<file path="src/rtl/skylark_mem_pkg.sv">
// Shared types and constants for the skylark memory arbiter.
package skylark_mem_pkg;

  typedef enum logic {ARB_IDLE, ARB_WAIT} arb_state_t;

  typedef enum logic [1:0] {REQ_NONE, REQ_IF, REQ_D, REQ_LD} req_id_t;

  localparam int unsigned WORD_BYTES = 4;

endpackage

</file>
<file path="src/rtl/skylark_arb_prio.sv">
// Combinational priority select: ld > d > if, unless fetch is starving.
module skylark_arb_prio
  import skylark_mem_pkg::*;
(
  input  logic       if_req,
  input  logic       d_req,
  input  logic       ld_req,
  input  logic       starve,
  output req_id_t    winner,
  output logic [2:0] gnt_oh
);

  always_comb begin
    winner = REQ_NONE;
    if (if_req && starve) winner = REQ_IF;
    else if (ld_req)      winner = REQ_LD;
    else if (d_req)       winner = REQ_D;
    else if (if_req)      winner = REQ_IF;
  end

  // One-hot bit order: [0] fetch, [1] data, [2] loader
  always_comb begin
    gnt_oh = 3'b000;
    unique case (winner)
      REQ_IF:  gnt_oh = 3'b001;
      REQ_D:   gnt_oh = 3'b010;
      REQ_LD:  gnt_oh = 3'b100;
      default: gnt_oh = 3'b000;
    endcase
  end

endmodule

</file>
<file path="src/rtl/skylark_mem_arbiter.sv">
// Single-port SRAM arbiter for fetch, data and loader ports; one read outstanding at a time.
module skylark_mem_arbiter
  import skylark_mem_pkg::*;
#(
  parameter int unsigned ADDR_W      = 32,
  parameter int unsigned DATA_W      = 32,
  parameter int unsigned MEM_LATENCY = 1,
  parameter int unsigned MAX_WAIT    = 4
) (
  input  logic              clk,
  input  logic              reset,
  input  logic              if_req,
  input  logic [ADDR_W-1:0] if_addr,
  output logic              if_gnt,
  output logic              if_rvalid,
  output logic [DATA_W-1:0] if_rdata,
  input  logic              d_req,
  input  logic              d_we,
  input  logic [ADDR_W-1:0] d_addr,
  input  logic [DATA_W-1:0] d_wdata,
  output logic              d_gnt,
  output logic              d_rvalid,
  output logic [DATA_W-1:0] d_rdata,
  input  logic              ld_req,
  input  logic [ADDR_W-1:0] ld_addr,
  input  logic [DATA_W-1:0] ld_wdata,
  output logic              ld_gnt,
  output logic              mem_en,
  output logic              mem_we,
  output logic [ADDR_W-3:0] mem_addr,
  output logic [DATA_W-1:0] mem_wdata,
  input  logic [DATA_W-1:0] mem_rdata,
  output logic              core_stall
);

  localparam int unsigned LSB   = $clog2(WORD_BYTES);
  localparam int unsigned LAT_W = 3;
  localparam int unsigned STV_W = 4;

  arb_state_t        state_q, state_d;
  req_id_t           id_q;
  req_id_t           winner;
  logic [2:0]        gnt_oh;
  logic [LAT_W-1:0]  lat_q;
  logic [STV_W-1:0]  stv_q;
  logic              starve;
  logic              idle;
  logic              if_rvalid_q, d_rvalid_q;
  logic [DATA_W-1:0] if_rdata_q, d_rdata_q;
  logic              unused_addr_lsbs;

  assign unused_addr_lsbs = ^{if_addr[LSB-1:0], d_addr[LSB-1:0], ld_addr[LSB-1:0]};

  assign starve = (stv_q == STV_W'(MAX_WAIT));
  // Gating with reset keeps the combinational grants quiet while reset is held
  assign idle   = (state_q == ARB_IDLE) && !reset;

  skylark_arb_prio u_prio (
    .if_req (if_req),
    .d_req  (d_req),
    .ld_req (ld_req),
    .starve (starve),
    .winner (winner),
    .gnt_oh (gnt_oh)
  );

  assign if_gnt = idle & gnt_oh[0];
  assign d_gnt  = idle & gnt_oh[1];
  assign ld_gnt = idle & gnt_oh[2];

  always_comb begin
    state_d   = state_q;
    mem_en    = 1'b0;
    mem_we    = 1'b0;
    mem_addr  = '0;
    mem_wdata = '0;
    if (idle) begin
      unique case (winner)
        REQ_IF: begin
          mem_en   = 1'b1;
          mem_addr = if_addr[ADDR_W-1:LSB];
          state_d  = ARB_WAIT;
        end
        REQ_D: begin
          mem_en    = 1'b1;
          mem_we    = d_we;
          mem_addr  = d_addr[ADDR_W-1:LSB];
          mem_wdata = d_wdata;
          if (!d_we) state_d = ARB_WAIT;
        end
        REQ_LD: begin
          mem_en    = 1'b1;
          mem_we    = 1'b1;
          mem_addr  = ld_addr[ADDR_W-1:LSB];
          mem_wdata = ld_wdata;
        end
        default: ;
      endcase
    end else if (state_q == ARB_WAIT && lat_q == LAT_W'(1)) begin
      state_d = ARB_IDLE;
    end
  end

  always_ff @(posedge clk or posedge reset) begin
    if (reset) begin
      state_q     <= ARB_IDLE;
      id_q        <= REQ_NONE;
      lat_q       <= '0;
      if_rvalid_q <= 1'b0;
      d_rvalid_q  <= 1'b0;
      if_rdata_q  <= '0;
      d_rdata_q   <= '0;
    end else begin
      state_q     <= state_d;
      if_rvalid_q <= 1'b0;
      d_rvalid_q  <= 1'b0;
      if (state_q == ARB_IDLE && state_d == ARB_WAIT) begin
        lat_q <= LAT_W'(MEM_LATENCY);
        id_q  <= winner;
      end else if (state_q == ARB_WAIT) begin
        lat_q <= lat_q - LAT_W'(1);
        if (lat_q == LAT_W'(1)) begin
          if (id_q == REQ_IF) begin
            if_rvalid_q <= 1'b1;
            if_rdata_q  <= mem_rdata;
          end else begin
            d_rvalid_q <= 1'b1;
            d_rdata_q  <= mem_rdata;
          end
        end
      end
    end
  end

  // Starvation counter only advances while arbitration is actually happening
  always_ff @(posedge clk or posedge reset) begin
    if (reset) begin
      stv_q <= '0;
    end else if (!if_req || if_gnt) begin
      stv_q <= '0;
    end else if (state_q == ARB_IDLE && !starve) begin
      stv_q <= stv_q + STV_W'(1);
    end
  end

  assign if_rvalid  = if_rvalid_q;
  assign d_rvalid   = d_rvalid_q;
  assign if_rdata   = if_rdata_q;
  assign d_rdata    = d_rdata_q;
  assign core_stall = (if_req & ~if_gnt) | (d_req & ~d_gnt) | (state_q == ARB_WAIT);

endmodule

</file>
<file path="config.mk">
export PLATFORM = ihp-sg13g2
export DESIGN_NAME = skylark_mem_arbiter
export DESIGN_NICKNAME = d
export VERILOG_FILES = /design/src/rtl/skylark_mem_pkg.sv /design/src/rtl/skylark_arb_prio.sv /design/src/rtl/skylark_mem_arbiter.sv
export SDC_FILE = /design/constraint.sdc
export NUM_CORES = 1
export LEC_CHECK = 0
export BUFFER_PORTS_ARGS = -buffer_cell sg13g2_buf_1
export CAP_MARGIN = 20
export CELL_PAD_IN_SITES_DETAIL_PLACEMENT = 2
export CELL_PAD_IN_SITES_GLOBAL_PLACEMENT = 2
export CORE_AREA = 22 22 192 195
export CTS_CLUSTER_SIZE = 7
export DETAILED_ROUTE_END_ITERATION = 10
export DIE_AREA = 0 0 214 217
export PLACE_DENSITY_LB_ADDON = 0.1
export SLEW_MARGIN = 20
export SYNTH_ARGS = -nofsm -noshare
export SYNTH_HDL_FRONTEND = slang
export SYNTH_SLANG_ARGS = --single-unit
</file>
<file path="constraint.sdc">
create_clock -name clk -period 4.85 [get_ports clk]
set_input_delay 0.97 -clock clk [delete_from_list [all_inputs] [get_ports clk]]
set_output_delay 0.97 -clock clk [all_outputs]
set_load 0.02 [all_outputs]
</file>
==> metrics.txt, run 1 <==
Worst-Margin Slew=about 0.67 ns; total CTS buffers=17; CP Class=primary input to output port; XOR/XNOR Fraction of Synth Area=0.009421; vias in the first global route=between 5000 and 6000; endpoint class of the critical path=output port; Worst-Skew Late Latency=between 0.2 and 0.3 ns; worst min-delay path class=register to register; CTS HTree Levels=4; Synth top area share=0.4833; mux cell area share after synthesis=0.1507; Post-Route WL=just under 30000 um; Slew Limit Fails=0; mean area per synthesized cell=18.09 um2; Max Fclk=about 290 MHz; Synth area leaders=dfrbpq_1 48%, mux2_1 15%, a22oi_1 8.7%; Seq/Total Area, Yosys=0.4833; share of cells above drive strength 1=0.04298; CTS Hold Buffers Added=0; drt via density=between 5 and 6; post-synthesis simple-gate area fraction=0.1489; YS warnings=1; Die ar.=about 46000 um2; largest net degree at the start of global routing=17; commonest non-fill, non-tap cell in the layout=buf_1; final core utilization=0.3728; synthesized flop and latch total=76; Required @ worst endpoint=3.88 ns; CTS max path bufs=2; buffers added on ports=325; # Taps=0; Synth Cell Area=slightly below 8000 um2; Routed wire per std cell=36.69 um; All-Layer GR Usage=0.08303; number of placement rows=45; pins over their fanout limit=1; top_reg_cell synth=dfrbpq_1; post-synthesis compound-gate area fraction=0.1382; TritonRoute pass-1 iters=4; DR vias=4424; unrepaired setup endpoints after global routing=false; CTS tree=built; Worst slew margin=0.7322; syn_nets=between 600 and 700; final clock skew=approximately 0.0033 ns; Remaining Overflow, GRT=0; Sink Count=76; drt first-iter violations=between 150 and 200; layout net count=987; # resized after CTS=0; Pleak=1165 nW; first-pass GRT wire length=42120 um; setup repair bufs after CTS=0; CP startpoint kind=primary input; minimum clock period=roughly 3.4 ns; Area Overhead vs Synth=39.82%; Synth area leader=dfrbpq_1; status=finished with violations; Non-Filler Instances=between 700 and 800; number of diodes=0; Post-Syn Instances=approximately 430; worst-path fanout max=8; power per cell area=around 270 nW/um2; clock transition at the registers of the reported paths=roughly 0.030 ns; Die Y=between 200 and 250 um; setup TNS=0 ns; Die X-Extent=roughly 210 um; drc violations=0; clk root buf=buf_8; Max Cap Viol=0; FILL cells=2033; main combinational cell family by area after synthesis=multiplexers; dpl hpwl=about 25000 um; Inst Count DP=770; Ports=~330; failing checks=max-fanout violations; most frequent cells in the layout=385 x buf_1, 76 x dfrbpq_1, 64 x mux2_1; Final Wtd Congestion=0.6385; Starting Density=0.2666; critical path data arrival time=2.45 ns; peak supply drop=3.744 mV; final worst path period share=0.7056; ANT nets after route=0; Final Hold Viols=0; count of cell types in the netlist=29; number of antenna violations at the first check in global routing=0; area of the core=28900 um2; Setup violations, final=0
[cells in the mapped netlist, types with 2 or more instances]
master	instances
dfrbpq_1	76
mux2_1	64
a22oi_1	62
nor2_1	43
a21oi_1	34
nand3_1	34
or2_1	22
buf_2	14
buf_1	13
or2_2	10
buf_8	8
buf_4	6
inv_1	5
nand2_1	5
o21ai_1	5
a21o_1	3
nand2b_1	3
nor3_1	3
xor2_1	3
nor2_2	2
nor2b_1	2
xnor2_1	2
[state kept, by name, indices dropped and copies added (netlist names)]
register and count:
d_rdata 32, if_rdata 32, stv_q 4, lat_q 3, id_q 2, d_rvalid 1, if_rvalid 1, state_q 1
[worst max-delay path, stage by stage]
cell and delay, ns:
buf_1 0.12, nor2b_1 0.35, buf_1 0.24, buf_1 0.16, buf_1 0.18, a22oi_1 0.09
or2_1 0.12, a21oi_1 0.08, buf_1 0.15
[layout make-up]
cell class | instances | area, um2 | area share
Timing Repair Buffer | 385 | 2794 | 0.2593
Multi-Input combinational cell | 303 | 3447 | 0.3200
Clock buffer | 17 | 749.3 | 0.06955
Sequential cell | 76 | 3723 | 0.3456
Clock inverter | 4 | 21.77 | 0.002021
Inverter | 6 | 38.10 | 0.003537
[cells by family (layout without fill, tap and decap cells)]
kind of cell    after synthesis  count (layout)
flops                        76              76
xor+xnor                      5               5
buf+inv                      47             412
mux                          64              64
compound gates              104             104
simple gates                130             130
[final timing paths]
check | from | end | slack, ns | cells after the start
worst max-delay path | d_req | mem_addr[8] | 1.43 | 9
worst min-delay path | id_q[0] | id_q[0] | 0.30 | 2
worst max register to register | state_q | if_rdata[31] | 2.96 | 5
worst min register to register | id_q[0] | id_q[0] | 0.30 | 2
max in group asynchronous | reset | if_rdata[4] | 2.97 | 6
min in group asynchronous | reset | d_rdata[26] | 1.19 | 3
[power by group]
part	internal, mW	switching, mW	total [mW]
logic	0.350	0.494	0.844
registers	1.26	0.103	1.36
clock network	0.495	0.203	0.699
[layer usage]
| layer | wire length, um | part of all wire | GRT usage |
|---|---|---|---|
| Metal2 | 13750 | 0.47 | 0.1845 |
| Metal3 | 15180 | 0.52 | 0.1504 |
| Metal4 | 93 | 0.0032 | 0 |
| Metal5 | 0 | 0 | 0 |
[per-stage QoR]
step                power, mW  worst slack, ns  hold WS [ns]  cell area, um2
global route            3.043            1.271        0.3237           10770
finish                  2.905            1.428        0.2954           10770
detailed placement      2.230            1.398        0.3016           10000
floorplan               1.890            1.069        0.2701            7706
global placement        2.209            1.454        0.2821           10000
CTS                     2.942            1.389        0.3045           10770
Power figures use the tool's default switching activity.
==> inputs of run 2 (changes only) <==
--- a/config.mk
+++ b/config.mk
@@ -9,10 +9,10 @@
 export CAP_MARGIN = 20
 export CELL_PAD_IN_SITES_DETAIL_PLACEMENT = 2
 export CELL_PAD_IN_SITES_GLOBAL_PLACEMENT = 2
-export CORE_AREA = 22 22 192 195
+export CORE_AREA = 22 22 199 202
 export CTS_CLUSTER_SIZE = 7
 export DETAILED_ROUTE_END_ITERATION = 10
-export DIE_AREA = 0 0 214 217
+export DIE_AREA = 0 0 221 224
 export PLACE_DENSITY_LB_ADDON = 0.1
 export SLEW_MARGIN = 20
 export SYNTH_ARGS = -nofsm -noshare
==> constraint.sdc (replaced) <==
create_clock -name clk -period 3.2 [get_ports clk]
set_input_delay 0.64 -clock clk [delete_from_list [all_inputs] [get_ports clk]]
set_output_delay 0.64 -clock clk [all_outputs]
set_load 0.02 [all_outputs]
==> run 2 against run 1 <==
  * Largest power group unchanged
  * Count of clock-buffer cells in the layout did not move
  * The run still ends with max-fanout violations unresolved
  * Critical path type unchanged
  * Sequential share of layout area shrank 0.19 points
  * Die area increased by 6.6%
  * Global-route usage decreased by 0.33 points
  * Register-to-register slack lost 1.3 ns
==> metrics.txt, run 2 (synthesis gave the netlist of run 1 again) <==
Pleak=1313 nW (was 1165 nW); Routed wire per std cell=37.70 um (was 36.69 um); number of placement rows=47 (was 45); Non-Filler Instances=794 (was 791); final clock skew=0.004792 ns (was 0.003265 ns); Slew Limit Fails=0 (unchanged); setup repair bufs after CTS=0 (unchanged); CP Class=primary input to output port (unchanged); drt via density=5.636 (was 5.593); area of the core=31380 um2 (was 28900 um2); Post-Route WL=29930 um (was 29030 um); Required @ worst endpoint=2.56 ns (was 3.88 ns); drc violations=0 (unchanged); All-Layer GR Usage=0.07975 (was 0.08303); buffers added on ports=325 (unchanged); largest net degree at the start of global routing=17 (unchanged); minimum clock period=~2.7 ns; endpoint class of the critical path=output port (unchanged); layout net count=990 (was 987); failing checks=max-fanout violations (unchanged); setup TNS=0 ns (unchanged); CP startpoint kind=primary input (unchanged); Final Wtd Congestion=0.6653 (was 0.6385); Worst path max stage delay=0.21 ns (was 0.35 ns); Max Fclk=372.6 MHz; clock transition at the registers of the reported paths=0.03 ns (about the same); DR vias=4475 (was 4424); Worst-Margin Slew=0.3716 ns (was 0.6715 ns); Critical Path, Cell by Cell=buf_1 > buf_1 > buf_1 > buf_1 > buf_1 > buf_1 > a22oi_1 > nor2_1 > buf_1 (was buf_1 > nor2b_1 > buf_1 > buf_1 > buf_1 > a22oi_1 > or2_1 > a21oi_1 > buf_1); # Taps=0 (unchanged); clk root buf=buf_8 (unchanged); Area Overhead vs Synth=40.59% (was 39.82%); Inst Count DP=773 (was 770); CP max stage cell=buf_1 (was nor2b_1); drt first-iter violations=136 (was 179); vias in the first global route=5309 (was 5220); critical path data arrival time=2.04 ns (was 2.45 ns); Setup violations, final=0 (unchanged); # resized after CTS=0 (unchanged); CTS max path bufs=2 (unchanged); Sink Count=76 (unchanged); share of cells above drive strength 1=0.04912 (was 0.04298); most frequent cells in the layout=383 x buf_1, 76 x dfrbpq_1, 64 x mux2_1 (was 385 x buf_1, 76 x dfrbpq_1, 64 x mux2_1); Worst path most repeated cell=buf_1 (unchanged); ANT nets after route=0 (unchanged); CP bufs+invs=7 (was 5); commonest non-fill, non-tap cell in the layout=buf_1 (unchanged); final worst path period share=0.8388; Worst slew margin=0.8518 (was 0.7322); Ports=332 (unchanged); total CTS buffers=17 (unchanged); Die Y=224 um (was 217 um); power per cell area=406.0 nW/um2 (was 269.6 nW/um2); Die ar.=49500 um2 (was 46440 um2); worst min-delay path class=register to register (unchanged); dpl hpwl=26420 um (was 25460 um); Remaining Overflow, GRT=0 (unchanged); first-pass GRT wire length=43140 um (was 42120 um); status=finished with violations (unchanged); Final Hold Viols=0 (unchanged); unrepaired setup endpoints after global routing=false (unchanged); Worst-Skew Late Latency=0.30 ns (was 0.29 ns); peak supply drop=4.210 mV (was 3.744 mV); pins over their fanout limit=1 (unchanged); Starting Density=0.2455 (was 0.2666); TritonRoute pass-1 iters=4 (unchanged); worst-path fanout max=8 (unchanged); Max Cap Viol=0 (unchanged); number of antenna violations at the first check in global routing=0 (unchanged); CTS tree=built (unchanged); Total Power=4.399 mW (was 2.905 mW); CTS Hold Buffers Added=0 (unchanged); CTS HTree Levels=4 (unchanged); Die X-Extent=221 um (was 214 um); number of diodes=0 (unchanged); CP top delay family=buffers and inverters (unchanged)
[run 2: worst register-to-register path: cells and delay by family (launching register included)]
kind | cells | stage delay [ns]
buffers and inverters | 3 | 0.65
multiplexers | 1 | 0.22
flip-flops | 1 | 0.28
AND/OR/NAND/NOR | 1 | 0.34
[run 2: report_power, final]
part           total (mW)  internal, mW  switching (mW)
combinational        1.28         0.532           0.744
sequential           2.06          1.91           0.157
clock                1.06         0.751           0.307
[run 2: worst paths after layout]
check                        start             to  slack [ns]  cells after the start
max                         ld_req  mem_wdata[28]        0.52                      9
min                        id_q[0]        id_q[0]        0.29                      2
max reg2reg                state_q    if_rdata[4]        1.61                      5
min reg2reg                id_q[0]        id_q[0]        0.29                      2
max in group asynchronous    reset     d_rdata[0]        1.75                      5
min in group asynchronous    reset       lat_q[0]        0.68                      2
[run 2: layer usage]
| layer | up-vias | part of all wire | global-route usage | routed length (um) |
|---|---|---|---|---|
| Metal1 | 2335 | - | - | - |
| Metal2 | 2132 | 0.46 | 0.1733 | 13910 |
| Metal3 | 8 | 0.53 | 0.1476 | 15970 |
| Metal4 | 0 | 0.0017 | 0 | 51 |
| Metal5 | - | 0 | 0 | 0 |
[run 2: area by class of cell]
type / instances / area, um2
fill: 2237 / 20550
sequential: 76 / 3723
multi-input combinational: 303 / 3447
timing repair buffer: 388 / 2854
clock buffer: 17 / 749.3
inverter: 6 / 38.10
clock inverter: 4 / 21.77
[run 2: stage by stage]
stage	setup slack (ns)	area, um2	utilization	hold slack, ns
after floorplan	0.07921	7706	-	0.2701
after global placement	0.5722	10060	0.3207	0.2818
after detailed placement	0.5052	10060	0.3207	0.2913
after CTS	0.5019	10830	0.3452	0.2998
after global routing	0.3467	10830	0.3452	0.3193
final	0.5159	10830	0.3452	0.2934
==> inputs of run 3 (changes only) <==
--- a/config.mk
+++ b/config.mk
@@ -9,10 +9,10 @@
 export CAP_MARGIN = 20
 export CELL_PAD_IN_SITES_DETAIL_PLACEMENT = 2
 export CELL_PAD_IN_SITES_GLOBAL_PLACEMENT = 2
-export CORE_AREA = 22 22 199 202
+export CORE_AREA = 22 22 207 210
 export CTS_CLUSTER_SIZE = 7
 export DETAILED_ROUTE_END_ITERATION = 10
-export DIE_AREA = 0 0 221 224
+export DIE_AREA = 0 0 229 232
 export PLACE_DENSITY_LB_ADDON = 0.1
 export SLEW_MARGIN = 20
 export SYNTH_ARGS = -nofsm -noshare
==> constraint.sdc (replaced) <==
create_clock -name clk -period 2.3 [get_ports clk]
set_input_delay 0.46 -clock clk [delete_from_list [all_inputs] [get_ports clk]]
set_output_delay 0.46 -clock clk [all_outputs]
set_load 0.02 [all_outputs]
==> run 3 against run 2 <==
  * The run still ends with max-fanout violations unresolved
  * Highest routed layer unchanged
  * Power increased by 40%
  * Critical path depth decreased by 1
  * Worst setup slack got worse by 0.31 ns
  * Via count increased by 2.3%
  * Global-route usage decreased by 0.31 points
  * Cell count increased by 1.3%
  * Non-clock buffer count increased by 10
  * Routed wire length increased by 2.5%
  * Core utilization decreased by 2.7 points
  * First-iteration DRC count decreased by 0.74%
  * Combinational power increased by 40%
  * Count of clock-buffer cells in the layout unchanged
  * Critical endpoint is now mem_addr[29]
==> metrics.txt, run 3 (synthesis gave the netlist of run 1 again) <==
Routed wire per std cell=38.14 um (was 37.70 um); Worst slew margin=0.8199 (was 0.8518); Slew Limit Fails=0 (unchanged); Setup violations, final=0 (unchanged); final core utilization=0.3184 (was 0.3452); Starting Density=0.2251 (was 0.2455); failing checks=max-fanout violations (unchanged); critical path data arrival time=1.63 ns (was 2.04 ns); setup TNS=0 ns (unchanged); r2r endpoint=if_rdata[15] (was if_rdata[4]); Max Fclk=about 480 MHz; # Taps=0 (unchanged); drt via density=5.697 (was 5.636); number of antenna violations at the first check in global routing=0 (unchanged); worst min-delay path class=register to register (unchanged); Die X-Extent=229 um (was 221 um); buffers added on ports=325 (unchanged); area of the core=34230 um2 (was 31380 um2); clk root buf=buf_8 (unchanged); drt first-iter violations=135 (was 136); number of placement rows=49 (was 47); Post-Route WL=30670 um (was 29930 um); total CTS buffers=17 (unchanged); CTS max path bufs=2 (unchanged); peak supply drop=5.472 mV (was 4.210 mV); CP startpoint kind=primary input (unchanged); status=finished with violations (unchanged); setup repair bufs after CTS=0 (unchanged); minimum setup slack among reg-to-reg paths=0.70 ns (was 1.61 ns); Sink Count=76 (unchanged); Worst-Skew Late Latency=0.29 ns (was 0.30 ns); dpl hpwl=26890 um (was 26420 um); endpoint class of the critical path=output port (unchanged); minimum clock period=~2.1 ns; Final Wtd Congestion=0.6660 (was 0.6653); Area Overhead vs Synth=41.42% (was 40.59%); CTS tree=built (unchanged); All-Layer GR Usage=0.07665 (was 0.07975); Worst-Margin Slew=0.4517 ns (was 0.3716 ns); Die Y=232 um (was 224 um); reg2reg start=state_q (unchanged); commonest non-fill, non-tap cell in the layout=buf_1 (unchanged); pins over their fanout limit=1 (unchanged); vias in the first global route=5353 (was 5309); clock transition at the registers of the reported paths=0.03 ns (about the same); worst-path fanout max=8 (unchanged); Worst Min Path Start=id_q[0] (unchanged); Pleak=1487 nW (was 1313 nW); Die ar.=53130 um2 (was 49500 um2); most frequent cells in the layout=391 x buf_1, 76 x dfrbpq_1, 64 x mux2_1 (was 383 x buf_1, 76 x dfrbpq_1, 64 x mux2_1); first-pass GRT wire length=44340 um (was 43140 um); Hold Path End=id_q[0] (unchanged); unrepaired setup endpoints after global routing=false (unchanged); Final Hold Viols=0 (unchanged); number of diodes=0 (unchanged); ANT nets after route=0 (unchanged); largest net degree at the start of global routing=17 (unchanged); Required @ worst endpoint=1.84 ns (was 2.56 ns); # resized after CTS=0 (unchanged); CTS HTree Levels=4 (unchanged); Remaining Overflow, GRT=0 (unchanged); layout net count=1000 (was 990); Ports=332 (unchanged); Max Cap Viol=0 (unchanged); DR vias=4580 (was 4475); power per cell area=565.6 nW/um2 (was 406.0 nW/um2); drc violations=0 (unchanged); CP Class=primary input to output port (unchanged); CTS Hold Buffers Added=0 (unchanged); TritonRoute pass-1 iters=4 (unchanged); final clock skew=0.003382 ns (was 0.004792 ns); Reg2Reg Depth=6 (was 5); final worst path period share=0.9087; share of cells above drive strength 1=0.05224 (was 0.04912); hold depth=2 (unchanged)
run 3: cell count changes in the layout (fill, tap and decap cells not counted):
cell	before	now
buf_1	383	391
buf_2	3	6
buf_8	3	2
inv_1	9	8
inv_2	0	1
run 3: report_power, final:
part / switching (mW) / internal (mW)
clock: 0.454 / 1.04
combinational: 1.04 / 0.748
sequential: 0.221 / 2.65
run 3: per-layer routing:
metal / routed length (um) / GRT usage / up-vias
Metal5: 0 / 0 / -
Metal4: 98 / 0 / 0
Metal3: 16070 / 0.1393 / 22
Metal2: 14490 / 0.1697 / 2206
Metal1: - / - / 2352
run 3: worst max-delay path by stage:
stage | slack [ns] | from | to
2_1_floorplan | 0.19 | reset | mem_addr[20]
6_report | 0.21 | ld_req | mem_addr[29]
4_1_cts | 0.13 | stv_q[1] | mem_addr[3]
3_5_place_dp | 0.18 | ld_req | mem_addr[29]
5_1_grt | 0.04 | stv_q[1] | mem_addr[3]
3_3_place_gp | 0.21 | ld_req | mem_addr[29]
run 3: through the flow:
| step | hold WS (ns) | setup WS [ns] | instance area (um2) | std cells | power [mW] |
|---|---|---|---|---|---|
| after global routing | 0.3153 | 0.04395 | 10900 | 804 | 6.480 |
| after detailed placement | 0.2901 | 0.1799 | 10130 | 783 | 4.726 |
| after global placement | 0.2790 | 0.2116 | 10130 | 783 | 4.684 |
| after floorplan | 0.2701 | 0.1925 | 7708 | 426 | 3.981 |
| after CTS | 0.2987 | 0.1276 | 10900 | 804 | 6.261 |
| final | 0.2939 | 0.2101 | 10900 | 804 | 6.163 |
run 3: final cells by class:
type / count / area, um2
Fill cell: 2470 / 23330
Sequential cell: 76 / 3723
Clock inverter: 4 / 21.77
Timing Repair Buffer: 398 / 2916
Inverter: 6 / 39.92
Multi-Input combinational cell: 303 / 3447
Clock buffer: 17 / 749.3
run 3: critical path, cell delays in order:
cell and delay, ns:
buf_1 0.11, buf_1 0.18, buf_1 0.20, buf_1 0.19
a22oi_1 0.12, or2_2 0.15, a21oi_1 0.07, buf_1 0.15
